`src/rtl/uivbuf_ctrl_if.sv`:
```
// rtl/uivbuf_ctrl_if.sv - frame pulses in, buffer indices out; stat counters when UIVBUF_STAT_EN
interface uivbuf_ctrl_if;
    logic        wr_fs_i;
    logic        wr_fe_i;
    logic        rd_fs_i;
    logic [7:0]  wr_bufn_o;
    logic [7:0]  rd_bufn_o;
    logic        rd_valid_o;
    logic        wr_abort_o;
`ifdef UIVBUF_STAT_EN
    logic [15:0] drop_cnt_o;
    logic [15:0] rep_cnt_o;
`endif

    // DMA side: drives frame pulses, consumes buffer numbers
    modport master (
        output wr_fs_i, wr_fe_i, rd_fs_i,
`ifdef UIVBUF_STAT_EN
        input  drop_cnt_o, rep_cnt_o,
`endif
        input  wr_bufn_o, rd_bufn_o, rd_valid_o, wr_abort_o
    );

    // Index manager side
    modport slave (
        input  wr_fs_i, wr_fe_i, rd_fs_i,
`ifdef UIVBUF_STAT_EN
        output drop_cnt_o, rep_cnt_o,
`endif
        output wr_bufn_o, rd_bufn_o, rd_valid_o, wr_abort_o
    );
endinterface

```
`src/rtl/uivbuf_ctrl.sv`:
```
// rtl/uivbuf_ctrl.sv - frame-buffer index manager; optional drop/repeat counters under UIVBUF_STAT_EN
module uivbuf_ctrl #(
    parameter int BUF_DELAY = 1,
    parameter int BUF_LENTH = 3,
    parameter int MODE      = 0
) (
    input  logic         ui_clk,
    input  logic         ui_rst,
    uivbuf_ctrl_if.slave bus
);
    localparam logic [8:0] L9       = 9'(BUF_LENTH);
    localparam logic [8:0] D9       = 9'(BUF_DELAY);
    localparam logic [8:0] LAST9    = 9'(BUF_LENTH - 1);
    localparam logic [7:0] RD_RST   = (MODE == 0 && BUF_DELAY > 0) ? 8'(BUF_LENTH - BUF_DELAY) : 8'd0;
    // MODE 0 needs BUF_DELAY completions before the lagged index is real;
    // MODE 1 only needs one, so the same counter serves both.
    localparam logic [7:0] DONE_CAP = (MODE == 0) ? 8'(BUF_DELAY) : 8'd1;
    localparam bit         SKIP_EN  = (MODE == 1) && (BUF_LENTH >= 3);
    localparam bit         MODE0    = (MODE == 0);

    typedef enum logic {W_IDLE = 1'b0, W_BUSY = 1'b1} wstate_t;

    wstate_t    r_wstate;
    wstate_t    w_wstate_nxt;
    logic       w_complete;
    logic       w_abort;

    logic [7:0] r_wr_bufn;
    logic [7:0] r_rd_bufn;
    logic [7:0] r_last_done;
    logic [7:0] r_done_cnt;
    logic       r_rd_valid;
    logic       r_wr_abort;

    logic [8:0] w_wr9;
    logic [8:0] w_step1;
    logic [8:0] w_step2;
    logic [8:0] w_next;
    logic [8:0] w_rd_m0;
    logic       w_skip;
    logic       w_latch_en;
    logic [7:0] w_rd_latch;
    logic       w_valid_latch;

    // Write FSM state register
    always_ff @(posedge ui_clk) begin
        if (ui_rst) r_wstate <= W_IDLE;
        else        r_wstate <= w_wstate_nxt;
    end

    // Write FSM next state: a start always (re)opens a frame, an end closes it
    always_comb begin
        w_wstate_nxt = r_wstate;
        case (r_wstate)
            W_IDLE: if (bus.wr_fs_i) w_wstate_nxt = W_BUSY;
            W_BUSY: begin
                if (bus.wr_fe_i && !bus.wr_fs_i) w_wstate_nxt = W_IDLE;
                else                             w_wstate_nxt = W_BUSY;
            end
            default: w_wstate_nxt = W_IDLE;
        endcase
    end

    // Write FSM outputs: frame completion and overlapping-start abort
    always_comb begin
        w_complete = 1'b0;
        w_abort    = 1'b0;
        if (r_wstate == W_BUSY) begin
            w_complete = bus.wr_fe_i;
            w_abort    = bus.wr_fs_i && !bus.wr_fe_i;
        end
    end

    // Next write index, stepping over the buffer the reader holds in MODE 1
    always_comb begin
        w_wr9   = {1'b0, r_wr_bufn};
        w_step1 = (w_wr9 == LAST9) ? 9'd0 : w_wr9 + 9'd1;
        w_step2 = (w_step1 == LAST9) ? 9'd0 : w_step1 + 9'd1;
        w_skip  = SKIP_EN && r_rd_valid && (w_step1 == {1'b0, r_rd_bufn});
        w_next  = w_skip ? w_step2 : w_step1;
        w_rd_m0 = (w_wr9 < D9) ? L9 - D9 + w_wr9 : w_wr9 - D9;
    end

    // Read latch candidate, always from pre-update write-side values
    always_comb begin
        w_latch_en    = bus.rd_fs_i && (MODE0 || (r_done_cnt != 8'd0));
        w_rd_latch    = MODE0 ? 8'(w_rd_m0) : r_last_done;
        w_valid_latch = (r_done_cnt >= DONE_CAP);
    end

    // Write-side registers: index, newest completed buffer, completion count, abort pulse
    always_ff @(posedge ui_clk) begin
        if (ui_rst) begin
            r_wr_bufn   <= 8'd0;
            r_last_done <= 8'd0;
            r_done_cnt  <= 8'd0;
            r_wr_abort  <= 1'b0;
        end else begin
            r_wr_abort <= w_abort;
            if (w_complete) begin
                r_last_done <= r_wr_bufn;
                r_wr_bufn   <= 8'(w_next);
                if (r_done_cnt < DONE_CAP) r_done_cnt <= r_done_cnt + 8'd1;
            end
        end
    end

    // Read-side registers: change only on a qualifying read frame start
    always_ff @(posedge ui_clk) begin
        if (ui_rst) begin
            r_rd_bufn  <= RD_RST;
            r_rd_valid <= 1'b0;
        end else if (w_latch_en) begin
            r_rd_bufn  <= w_rd_latch;
            r_rd_valid <= w_valid_latch;
        end
    end

    assign bus.wr_bufn_o  = r_wr_bufn;
    assign bus.rd_bufn_o  = r_rd_bufn;
    assign bus.rd_valid_o = r_rd_valid;
    assign bus.wr_abort_o = r_wr_abort;

`ifdef UIVBUF_STAT_EN
    logic [15:0] r_drop_cnt;
    logic [15:0] r_rep_cnt;
    logic [1:0]  r_since;
    logic        r_latched;
    logic [1:0]  w_since_eff;
    logic        w_drop_inc;
    logic        w_rep_inc;

    // A read start closes the interval, so a completion in the same cycle opens the next one
    always_comb begin
        w_since_eff = bus.rd_fs_i ? 2'd0 : r_since;
        w_drop_inc  = w_complete && (w_skip || (w_since_eff != 2'd0));
        w_rep_inc   = w_latch_en && r_latched && (w_rd_latch == r_rd_bufn);
    end

    // Saturating drop/repeat counters
    always_ff @(posedge ui_clk) begin
        if (ui_rst) begin
            r_drop_cnt <= 16'd0;
            r_rep_cnt  <= 16'd0;
            r_since    <= 2'd0;
            r_latched  <= 1'b0;
        end else begin
            if (w_drop_inc && r_drop_cnt != 16'hFFFF) r_drop_cnt <= r_drop_cnt + 16'd1;
            if (w_rep_inc && r_rep_cnt != 16'hFFFF)   r_rep_cnt  <= r_rep_cnt + 16'd1;
            if (w_latch_en) r_latched <= 1'b1;
            if (w_complete) r_since <= (w_since_eff == 2'd0) ? 2'd1 : 2'd2;
            else            r_since <= w_since_eff;
        end
    end

    assign bus.drop_cnt_o = r_drop_cnt;
    assign bus.rep_cnt_o  = r_rep_cnt;
`endif
endmodule

```
`src/flat_wrapper.sv`:
```
// flat-port wrapper written by rule: the top's interface ports become plain ports
module uivbuf_ctrl_flat 
#(
    parameter int BUF_DELAY = 1,
    parameter int BUF_LENTH = 3,
    parameter int MODE      = 0
)
  (ui_clk, ui_rst, bus_wr_fs_i, bus_wr_fe_i, bus_rd_fs_i, bus_wr_bufn_o, bus_rd_bufn_o, bus_rd_valid_o, bus_wr_abort_o);
  uivbuf_ctrl_if bus_i ();
  input  logic ui_clk;
  input  logic ui_rst;
  input wire logic [$bits(bus_i.wr_fs_i)-1:0] bus_wr_fs_i;
  input wire logic [$bits(bus_i.wr_fe_i)-1:0] bus_wr_fe_i;
  input wire logic [$bits(bus_i.rd_fs_i)-1:0] bus_rd_fs_i;
  output wire logic [$bits(bus_i.wr_bufn_o)-1:0] bus_wr_bufn_o;
  output wire logic [$bits(bus_i.rd_bufn_o)-1:0] bus_rd_bufn_o;
  output wire logic [$bits(bus_i.rd_valid_o)-1:0] bus_rd_valid_o;
  output wire logic [$bits(bus_i.wr_abort_o)-1:0] bus_wr_abort_o;
  assign bus_i.wr_fs_i = bus_wr_fs_i;
  assign bus_i.wr_fe_i = bus_wr_fe_i;
  assign bus_i.rd_fs_i = bus_rd_fs_i;
  assign bus_wr_bufn_o = bus_i.wr_bufn_o;
  assign bus_rd_bufn_o = bus_i.rd_bufn_o;
  assign bus_rd_valid_o = bus_i.rd_valid_o;
  assign bus_wr_abort_o = bus_i.wr_abort_o;
  uivbuf_ctrl #(.BUF_DELAY(BUF_DELAY), .BUF_LENTH(BUF_LENTH), .MODE(MODE)) u_core (.ui_clk(ui_clk), .ui_rst(ui_rst), .bus(bus_i));
endmodule
```
`config.mk`:
```
export PLATFORM = asap7
export DESIGN_NAME = uivbuf_ctrl_flat
export DESIGN_NICKNAME = d
export VERILOG_FILES = /design/src/rtl/uivbuf_ctrl_if.sv /design/src/rtl/uivbuf_ctrl.sv /design/src/flat_wrapper.sv
export SDC_FILE = /design/constraint.sdc
export NUM_CORES = 1
export LEC_CHECK = 0
export ABC_CLOCK_PERIOD_IN_PS = 640
export BUFFER_PORTS_ARGS = -buffer_cell BUFx2_ASAP7_75t_R
export CORE_MARGIN = 2
export CORE_UTILIZATION = 35
export CORNER = TC
export DETAILED_ROUTE_END_ITERATION = 7
export GPL_TIMING_DRIVEN = 0
export SYNTH_ARGS = -nofsm -noshare
export SYNTH_HDL_FRONTEND = slang
export SYNTH_SLANG_ARGS = --single-unit
```
`constraint.sdc`:
```
# times in ps, capacitances in fF
create_clock -name ui_clk -period 640 [get_ports ui_clk]
set_clock_uncertainty 20 [all_clocks]
set_input_delay 32 -clock ui_clk [delete_from_list [all_inputs] [get_ports ui_clk]]
set_output_delay 32 -clock ui_clk [all_outputs]
set_load 1 [all_outputs]
```
Yosys cells after proc, flatten, opt, wreduce, memory -nomap -nowiden
Cells that the tools add are included.
W data, S select, Z words.
{ "totals": {"output_inout_bits": 18, "wordCells": 27, "regBits": 27, "input_bits": 5} }
{ "classes": {"eq_ne": 1, "reduce_logical": 6, "n_lt_le_gt_ge": 3, "bitwise": 1, "n_mux": 6, "n_addsub": 4} }
{ "ops": {"columns": ["op", "count"], "rows": [
  ["$add A8 B1 Y8 const B", 2],
  ["$lt A8 B1 Y1 const B", 2],
  ["$mux W8", 2],
  ["$add A2 B8 Y8 const A", 1],
  ["$eq A8 B2 Y1 const B", 1],
  ["$ge A8 B1 Y1 const B", 1],
  ["$sub A8 B1 Y8 const B", 1],
  ["$mux W1", 3],
  ["$logic_and A1 B1 Y1", 2],
  ["$logic_not A1 Y1", 2],
  ["$pmux W1 S2", 1],
  ["$reduce_and A2 Y1", 1],
  ["$reduce_or A2 Y1", 1],
  ["$not A1 Y1", 1]
]} }

Longest topological paths before layout
Gate-level depths: netlist of run 1.
{ "logic_depth": {"ltp_word": 4, "ltp_mapped": 6, "mapped_depth_nobuf": 4} }

Least setup slack after synthesis of run 1
No wires, ideal clock.
{ "synth_path": {"path_kind": "register -> register", "start": "register u_core.r_wr_bufn[0], in the netlist u_core.bus.wr_bufn_o[0]", "end": "register u_core.r_rd_bufn[6], in the netlist u_core.bus.rd_bufn_o[6]", "setup_ps": 20.2, "path_slack_ps": 401.5, "stages_incl_launch_ff": 6, "arrival_ps": 198.3, "required_time_ps": 599.8, "path_cell_list": "DFFHQNx1 > BUFx6f > AND5x1 > AND4x1 > OR3x1 > OA211x2"} }
{ "synth_via": {"elab_chain_cells": 2, "word_cells_on_any_way": 4, "classes_between": "add/sub: 2; order compare: 1; mux: 1"} }
{ "synth_rtl": {"columns": ["element", "line_no", "rtl"], "rows": [
  ["start, declared", "uivbuf_ctrl.sv:28", "logic [7:0] r_wr_bufn;"],
  ["start signal, assigned", "uivbuf_ctrl.sv:102", "r_wr_bufn <= 8'(w_next);"],
  ["$sub A8 B1 Y8 (tied with other cells)", "uivbuf_ctrl.sv:81", "w_rd_m0 = (w_wr9 < D9) ? L9 - D9 + w_wr9 : w_wr9 - D9;"],
  ["$mux W8 (*)", "uivbuf_ctrl.sv:81", null],
  ["end signal, assigned", "uivbuf_ctrl.sv:114", "r_rd_bufn <= w_rd_latch;"],
  ["end, declared", "uivbuf_ctrl.sv:29", "logic [7:0] r_rd_bufn;"]
]} }
Every way passes the cells marked *; elsewhere a longest branch is shown, timed or not.
A chain may end at the register's enable or synchronous reset.

Worst setup path in the final report of run 1
{ "layout_path": {"start": "register u_core.r_wr_bufn[0], in the netlist u_core.bus.wr_bufn_o[0]", "end": "register u_core.r_rd_bufn[5], in the netlist u_core.bus.rd_bufn_o[5]"} }
The elaborated chain is that of the path after synthesis.

==> results of run 1 <==
per-layer routing:
metal	vias to the layer above	share of wire, %	track usage [%]
M1	505	-	-
M2	627	42	7.15
M3	60	47	6.26
M4	18	7.8	1.50
M5	0	3.4	1.21
M6	0	0	0
M7	-	0	0
layout by cell type, fill, tap and decap left out, types with 2 or more instances in the layout:
master / n
AND2x2: 8
AND3x1: 6
AND4x1: 5
AND5x1: 2
AO21x1: 8
AOI21x1: 5
BUFx2: 36
BUFx6f: 2
DFFHQNx1: 27
INVx1: 23
NAND2x1: 3
NOR2x1: 10
OA211x2: 4
OAI21x1: 2
OAI22x1: 5
OR3x1: 3
OR4x1: 4
XNOR2x2: 4
critical path, cell delays in order (launching register included):
cell      delay (ps)
DFFHQNx1          65
BUFx6f            25
AND5x1            51
XNOR2x2           42
OAI22x1           13
AND2x2            22
area by class of cell:
type	instances	area share, %
Tap cell	50	6.78
Buffer	7	3.05
Multi-Input combinational cell	76	37.5
Inverter	23	4.67
Sequential cell	27	36.6
Timing Repair Buffer	28	9.49
Clock buffer	4	1.96
flip-flops by register name, summed over array words and instances, names as in the netlist:
signal	cells
u_core.r_wstate	1
u_core.bus.rd_bufn_o	8
u_core.bus.wr_abort_o	1
u_core.bus.wr_bufn_o	8
u_core.r_done_cnt	8
u_core.bus.rd_valid_o	1
power groups by stage:
| stage | Clock, mW | Combinational (mW) | Sequential [mW] |
|---|---|---|---|
| 2_1_floorplan | 0 | 0.00755 | 0.0539 |
| 3_3_place_gp | 0 | 0.00989 | 0.0539 |
| 3_5_place_dp | 0 | 0.00997 | 0.0539 |
| 4_1_cts | 0.0268 | 0.0106 | 0.0516 |
| 5_1_grt | 0.0280 | 0.0110 | 0.0517 |
| 6_report | 0.0263 | 0.0104 | 0.0516 |
cells by family (layout without fill, tap and decap cells):
kind of cell    count (synthesis)  after routing  share of synthesized area [%]
xor+xnor                        5              5                           4.64
compound gates                 26             26                           17.3
buf+inv                        30             62                           9.44
simple gates                   45             45                           23.9
flops                          27             27                           44.7
metrics by stage:
step | worst slack (ps) | instance area, µm² | power [mW] | hold WS (ps) | cells
5_1_grt | 383 | 21.5 | 0.0907 | 2.82 | 215
3_3_place_gp | 393 | 20.7 | 0.0638 | 32.1 | 205
6_report | 390 | 21.5 | 0.0883 | 3.73 | 215
3_5_place_dp | 394 | 20.7 | 0.0639 | 33.3 | 205
4_1_cts | 390 | 21.5 | 0.0889 | 2.79 | 215
2_1_floorplan | 402 | 17.6 | 0.0614 | 14.6 | 133
worst max-delay path by stage:
stage | end | slack [ps]
5_1_grt | u_core.bus.rd_bufn_o[6] | 383
2_1_floorplan | u_core.bus.rd_bufn_o[6] | 402
3_3_place_gp | u_core.bus.rd_bufn_o[6] | 393
3_5_place_dp | u_core.bus.rd_bufn_o[6] | 394
4_1_cts | u_core.bus.rd_bufn_o[5] | 390
6_report | u_core.bus.rd_bufn_o[5] | 390
==> impl_metrics.csv, run 1 <==
group,metric,value,unit
cts,cts_tree,"built",
worst_setup_path,required,661,ps
global_routing,grt_pass1_vias,1180,
timing,hold_violations,0,
routing,routedWlPerCell,1.49,µm
cts,cts_buffer_depth,2,
layout,register_area,7.87,µm²
global_routing,grt_overflow,0,
synthesis,avgSynthCellArea,0.132,µm²
cts,cts.sinks,27,
synthesis,ys_types,25,
cts,htree_num_levels,1,
power,internal_power,0.0674,mW
routing,drc,0,
worst_setup_path,r2r-end,"u_core.bus.rd_bufn_o[5]",
timing,slew_headroom,81.0,%
synthesis,ys.flop_type,"DFFHQNx1",
synthesis,postSynth.asyncResetShare,0,%
synthesis,netlist_instances,133,
power,p_switching,0.0209,mW
die,die_area,123,µm²
layout,n_antenna_cell,0,
die,start_util,37.1,%
cts,cts_setup_buffers,0,
routing,dr_wl_m4,25,µm
worst_setup_path,worstSetupStartpoint,"u_core.bus.wr_bufn_o[0]",
power,p_sw_share,23.6,%
layout,nets,171,
die,die_y,11.1,µm
global_routing,grt_max_degree,16,
cts,cts.repair.resized,0,
die,row_count,25,
power,peakVddDrop,0.00101,V
worst_setup_path,crit_path_max_fanout,10,
worst_setup_path,worstPathArrival,271,ps
run,maxCapViolations,0,
synthesis,synth-warning-count,1,
layout,fin_util,45.4,%
timing,fin_setup_tns,0,ps
synthesis,yosys-top-cells-area,"DFFHQNx1 (45%), INVx1 (5.7%), NOR2x1 (5.0%)",
power,p_comb_share,11.8,%
cts,insertion_delay,51,ps
synthesis,ys_ff_latch,27,
power,p_clk_share,29.8,%
timing,setup_viol,0,
worst_setup_path,reg2reg_slack,390,ps
synthesis,ys_seq_area_share,44.7,%
synthesis,synth_top_area_share,44.7,%
timing,fmax,4000,MHz
place,gp_congestion,0.532,
routing,ant_nets,0,
power,pwr-share-seq,58.4,%
timing,rsz0062_at_grt,"no",
timing,slew_viol_final,0,
timing,period_share,39.0,%
routing,via_count,1210,
timing,tightest_slew,60.7,ps
die,die_w,11.1,µm
worst_setup_path,r2r_start,"u_core.bus.wr_bufn_o[0]",
synthesis,syn-num-nets,138,
power,p_leak,20.2,nW
timing,period_minus_slack,250,ps
place,place_hpwl,262,µm
global_routing,grtUsageTotal,3.31,%
cts,holdBufCountCts,6,
synthesis,synth_common_cells,"DFFHQNx1 (27), INVx1 (23), NOR2x1 (10)",
layout,multi_input_area,8.06,µm²
die,io_pins,23,
worst_setup_path,startpoint_type,"register",
routing,wl_m2,133,µm
min_path,hold_class,"in -> reg",
routing,wl_m3,150,µm
cts,cts.clk_slew.worst_paths,46,ps
die,core,47.4,µm²
synthesis,synth_top_area_cell,"DFFHQNx1",
worst_setup_path,rr_worst_depth,5,
worst_setup_path,path_class,"reg -> reg",
routing,drt_pre_antenna_iters,4,
global_routing,grt_pass1_wl,533,µm
layout,drive_gt1_share,36.4,%
layout,area_delta_synth_final,22.3,%
power,power_density,4100,nW/µm²
synthesis,yosysMostFrequentCell,"DFFHQNx1",
synthesis,synth_area,17.6,µm²
outcome,status,"completed",
worst_setup_path,end_kind,"register",
min_path,whs_path_depth,4,
cts,cts_root_buffer,"BUFx2",
min_path,hold_end,"u_core.bus.wr_bufn_o[0]",
routing,drt_iter0_drc,12,
layout,fill_cells,258,
routing,drt-vias-per-instance,5.63,
cts,cts_buffers,3,
place,io_buffers,22,
routing,wl,320,µm
min_path,hold_start,"bus_wr_fe_i",
No activity file was read; power rests on OpenSTA's default activity.
==> inputs of run 2 (changes only) <==
--- a/config.mk
+++ b/config.mk
@@ -5,7 +5,7 @@
 export SDC_FILE = /design/constraint.sdc
 export NUM_CORES = 1
 export LEC_CHECK = 0
-export ABC_CLOCK_PERIOD_IN_PS = 640
+export ABC_CLOCK_PERIOD_IN_PS = 250
 export BUFFER_PORTS_ARGS = -buffer_cell BUFx2_ASAP7_75t_R
 export CORE_MARGIN = 2
 export CORE_UTILIZATION = 35
==> constraint.sdc (replaced) <==
# times in ps, capacitances in fF
create_clock -name ui_clk -period 250 [get_ports ui_clk]
set_clock_uncertainty 20 [all_clocks]
set_input_delay 12.5 -clock ui_clk [delete_from_list [all_inputs] [get_ports ui_clk]]
set_output_delay 12.5 -clock ui_clk [all_outputs]
set_load 1 [all_outputs]
==> impl_metrics.csv, run 2 (synthesized netlist as in run 1, its figures left out) <==
group,metric,value,unit
outcome,status,"completed",
place,placed_cells,205,
worst_setup_path,end_kind,"register",
global_routing,grt_pass1_vias,1204,
routing,wl,326,µm
cts,insertion_delay,51,ps
worst_setup_path,worstPathArrival,266,ps
die,io_pins,23,
die,die_w,11.1,µm
die,start_util,37.1,%
routing,drt_pre_antenna_iters,4,
cts,cts.sinks,27,
worst_setup_path,path_class,"reg -> reg",
power,pwr-share-seq,57.8,%
die,die_area,123,µm²
global_routing,grt_max_degree,16,
routing,routedWlPerCell,1.45,µm
cts,cts_tree,"built",
timing,slew_headroom,81.2,%
worst_setup_path,slowest_stage,"DFFHQNx1",
die,die_y,11.1,µm
timing,slew_viol_final,0,
run,maxCapViolations,0,
power,p_clk_share,29.5,%
layout,fin_area,22.5,µm²
power,p_leak,21.5,nW
place,io_buffers,22,
layout,final_common_cell,"BUFx2",
timing,period_share,98.3,%
routing,ant_nets,0,
worst_setup_path,critPathMaxStageDelay,61,ps
worst_setup_path,required,270,ps
timing,hold_slack,1.47,ps
routing,drt-vias-per-instance,5.58,
cts,cts_root_buffer,"BUFx2",
cts,cts_buffers,3,
global_routing,grt_overflow,0,
layout,stdcell_count,225,
power,peakVddDrop,0.00260,V
timing,tightest_slew,60.3,ps
layout,drive_gt1_share,41.1,%
timing,fmax,4070,MHz
worst_setup_path,path_cells,"BUFx6f > OR2x2 > OR5x1 > OAI21x1 > OA211x2",
die,row_count,25,
timing,period_minus_slack,246,ps
worst_setup_path,startpoint_type,"register",
cts,htree_num_levels,1,
place,place_area,20.7,µm²
min_path,hold_class,"in -> reg",
worst_setup_path,cp_num_buf_inv,1,
timing,setup_viol,0,
routing,drc,0,
layout,nets,181,
global_routing,grt_pass1_wl,539,µm
power,power_density,10200,nW/µm²
power,internal_power,0.175,mW
layout,n_antenna_cell,0,
timing,rsz0062_at_grt,"yes",
cts,cts.clk_slew.worst_paths,46,ps
routing,drt_iter0_drc,14,
power,p_switching,0.0541,mW
place,place_hpwl,262,µm
routing,via_count,1255,
worst_setup_path,critPathTopFamily,"simple AND/OR/NAND/NOR gates",
cts,cts_buffer_depth,2,
global_routing,grtUsageTotal,3.35,%
place,gp_congestion,0.532,
worst_setup_path,reg2reg_slack,4,ps
layout,mostFrequentLayoutCells,"BUFx2 (43), DFFHQNx1 (26), INVx1 (23)",
die,core,47.4,µm²
timing,hold_violations,0,
layout,area_delta_synth_final,27.8,%
timing,fin_setup_tns,0,ps
worst_setup_path,crit_path_max_fanout,7,
power,p_comb_share,12.7,%
power,p_sw_share,23.6,%
-- run 2: cell types whose count changed in the layout (fill, tap and decap cells not counted) --
cell / before / now
AND5x1: 2 / 1
AND5x2: 0 / 1
BUFx2: 36 / 43
BUFx3: 0 / 3
DFFHQNx1: 27 / 26
DFFHQNx2: 0 / 1
-- run 2: area by class of cell --
cell class / instances / area [µm²]
sequential: 27 / 7.89
inverter: 23 / 1.01
clock buffer: 4 / 0.423
fill: 251 / 24.9
tap: 50 / 1.46
multi-input combinational: 76 / 8.24
timing repair buffer: 38 / 2.81
buffer: 7 / 0.656
-- run 2: worst paths after layout --
kind                      startpoint                 endpoint  depth (start not counted)
max          u_core.bus.wr_bufn_o[1]  u_core.bus.wr_bufn_o[5]                          5
min                      bus_rd_fs_i  u_core.bus.rd_bufn_o[1]                          5
max reg2reg  u_core.bus.wr_bufn_o[1]  u_core.bus.wr_bufn_o[5]                          5
min reg2reg     u_core.r_done_cnt[0]     u_core.r_done_cnt[0]                          1
-- run 2: per-stage QoR --
stage          utilization (%)  total power [mW]  setup slack (ps)
3_3_place_gp              43.6             0.163              2.65
2_1_floorplan                -             0.157              11.5
6_report                  47.4             0.229              4.27
4_1_cts                   46.5             0.230            0.0265
5_1_grt                   47.4             0.235             -1.07
3_5_place_dp              43.6             0.164              3.60
-- run 2: power groups by stage --
stage	clock [mW]	combinational (mW)	sequential, mW
after floorplan	0	0.0193	0.138
after global placement	0	0.0253	0.138
after detailed placement	0	0.0255	0.138
after CTS	0.0686	0.0289	0.132
after global routing	0.0717	0.0308	0.132
final	0.0674	0.0291	0.132
-- run 2: what timing repair did --
action / in CTS / in global routing
setup buffers: 0 / 3
setup endpoints to repair: 0 / 3
gates resized for setup: 0 / 2
endpoints found under the hold margin: 20 / 0
hold buffers: 13 / 0
-- run 2: per-layer routing --
metal	GRT usage, %	routed length [µm]	up-vias
M3	6.36	157	60
M4	1.53	25	16
M1	-	-	525
M2	7.18	131	654
M7	0	0	-
M6	0	0	0
M5	1.21	11	0
-- run 2: worst reg2reg max path, stage delays in order (launching register included) --
cell,delay [ps]
DFFHQNx1,61
BUFx6f,24
OR2x2,25
OR5x1,58
OAI21x1,17
OA211x2,29
==> inputs of run 3 (changes only) <==
--- a/config.mk
+++ b/config.mk
@@ -8,10 +8,12 @@
 export ABC_CLOCK_PERIOD_IN_PS = 250
 export BUFFER_PORTS_ARGS = -buffer_cell BUFx2_ASAP7_75t_R
 export CORE_MARGIN = 2
-export CORE_UTILIZATION = 35
+export CORE_UTILIZATION = 55
 export CORNER = TC
 export DETAILED_ROUTE_END_ITERATION = 7
 export GPL_TIMING_DRIVEN = 0
+export PLACE_DENSITY = 0.79
+export SETUP_SLACK_MARGIN = 20.0
 export SYNTH_ARGS = -nofsm -noshare
 export SYNTH_HDL_FRONTEND = slang
 export SYNTH_SLANG_ARGS = --single-unit
==> impl_metrics.csv, run 3 (synthesized netlist as in run 1, its figures left out) <==
group,metric,value,unit
power,p_sw_share,23.4,%
timing,period_minus_slack,242,ps
outcome,status,"completed",
worst_setup_path,worstSetupStartpoint,"u_core.bus.wr_bufn_o[1]",
cts,cts_root_buffer,"BUFx2",
place,io_buffers,22,
worst_setup_path,r2r-end,"u_core.bus.wr_bufn_o[5]",
power,p_leak,22.8,nW
global_routing,grt_pass1_wl,524,µm
routing,dr.max_layer_used,"M5",
power,power_density,10100,nW/µm²
timing,hold_violations,0,
timing,fin_setup_tns,0,ps
routing,routedWlPerCell,1.47,µm
die,io_pins,23,
die,die_area,93.2,µm²
layout,nets,185,
layout,drive_gt1_share,44.1,%
cts,cts_buffers,3,
min_path,hold_end,"u_core.bus.rd_bufn_o[1]",
die,core,30.0,µm²
global_routing,grt_max_degree,16,
timing,period_share,96.9,%
min_path,hold_class,"in -> reg",
run,maxCapViolations,0,
worst_setup_path,critPathMaxStageDelay,61,ps
power,fin_total_pwr,0.229,mW
min_path,hold_start,"bus_rd_fs_i",
place,place_hpwl,242,µm
min_path,whs_path_depth,5,
global_routing,grt_overflow,0,
routing,wl_m3,159,µm
layout,mostFrequentLayoutCells,"BUFx2 (41), DFFHQNx1 (25), INVx1 (22)",
worst_setup_path,required,270,ps
place,place_area,20.5,µm²
timing,fmax,4130,MHz
die,die_y,9.66,µm
worst_setup_path,path_class,"reg -> reg",
timing,slew_headroom,81.4,%
worst_setup_path,startpoint_type,"register",
worst_setup_path,slowest_stage,"DFFHQNx1",
worst_setup_path,path_cells,"BUFx6f > OR2x2 > OR5x1 > OAI21x1 > OA211x2",
layout,n_antenna_cell,0,
cts,htree_num_levels,1,
timing,slew_viol_final,0,
layout,fin_util,75.7,%
layout,area_delta_synth_final,29.2,%
cts,insertion_delay,51,ps
power,p_clk_share,29.0,%
power,internal_power,0.176,mW
cts,cts_tree,"built",
die,die_w,9.66,µm
worst_setup_path,worstPathArrival,262,ps
cts,cts_buffer_depth,2,
worst_setup_path,r2r_start,"u_core.bus.wr_bufn_o[1]",
power,p_comb_share,13.3,%
routing,wl,322,µm
routing,drt_iter0_drc,26,
routing,ant_nets,0,
worst_setup_path,reg2reg_slack,8,ps
global_routing,grt_pass1_vias,1206,
power,p_switching,0.0537,mW
cts,cts.sinks,27,
worst_setup_path,crit_path_max_fanout,5,
cts,cts.clk_slew.worst_paths,45,ps
routing,drc,0,
routing,drt_pre_antenna_iters,2,
timing,setup_viol,0,
routing,wl_m2,121,µm
worst_setup_path,end_kind,"register",
die,start_util,58.6,%
power,pwr-share-seq,57.6,%
layout,fin_area,22.7,µm²
layout,final_common_cell,"BUFx2",
routing,via_count,1287,
die,row_count,20,
routing,dr_wl_m4,29,µm
power,peakVddDrop,0.00730,V
timing,tightest_slew,59.7,ps
place,gp_congestion,0.507,
routing,drt-vias-per-instance,5.88,
global_routing,grtUsageTotal,4.32,%
timing,rsz0062_at_grt,"yes",
worst_setup_path,rr_worst_depth,5,
[run 3: layout make-up]
cell class | instances | area (µm²)
plain buffers | 7 | 0.671
clock buffers | 4 | 0.423
fillers | 149 | 7.29
inverters | 23 | 1.02
multi-input cells | 76 | 8.35
flip-flops and latches | 27 | 7.90
well taps | 40 | 1.17
repair buffers | 42 | 3.21
[run 3: worst max-delay path, delay by kind of cell, from the launching register on]
family,cells,cell delay [ps]
simple gates,2,82
compound gates,2,45
flops,1,61
buf+inv,1,23
[run 3: repair_timing]
action                                  4_1_cts  5_1_grt
resized for setup                             4        2
hold endpoints to repair                     19        0
endpoints found under the setup margin       11       14
hold buffers                                 11        0
pin swaps                                     9        5
setup buffers                                 5        4
cloned                                        0        0
[run 3: through the flow]
stage | instances | hold WS, ps | setup slack (ps)
floorplan | 133 | -4.93 | 14.5
global placement | 195 | 14.4 | 8.62
detailed placement | 195 | 14.6 | 7.47
CTS | 215 | 0.710 | 6.11
global route | 219 | 1.04 | 1.73
finish | 219 | 1.73 | 7.70
[run 3: how the worst max path moves through the flow]
stage	to	slack (ps)
after floorplan	u_core.bus.wr_bufn_o[5]	15
after global placement	u_core.bus.wr_bufn_o[5]	9
after detailed placement	u_core.bus.rd_bufn_o[6]	7
after CTS	u_core.bus.wr_bufn_o[5]	6
after global routing	u_core.bus.wr_bufn_o[5]	2
final	u_core.bus.wr_bufn_o[5]	8
[run 3: power groups by stage]
stage | Clock, mW | Combinational [mW] | Sequential, mW
floorplan | 0 | 0.0196 | 0.138
global placement | 0 | 0.0253 | 0.138
detailed placement | 0 | 0.0255 | 0.138
CTS | 0.0675 | 0.0300 | 0.132
global route | 0.0708 | 0.0320 | 0.132
finish | 0.0666 | 0.0306 | 0.132
[run 3: routing by layer]
layer	track usage, %	up-vias
M3	8.65	66
M1	-	534
M7	0	-
M2	9.14	671
M5	1.40	0
M6	0	0
M4	1.79	16
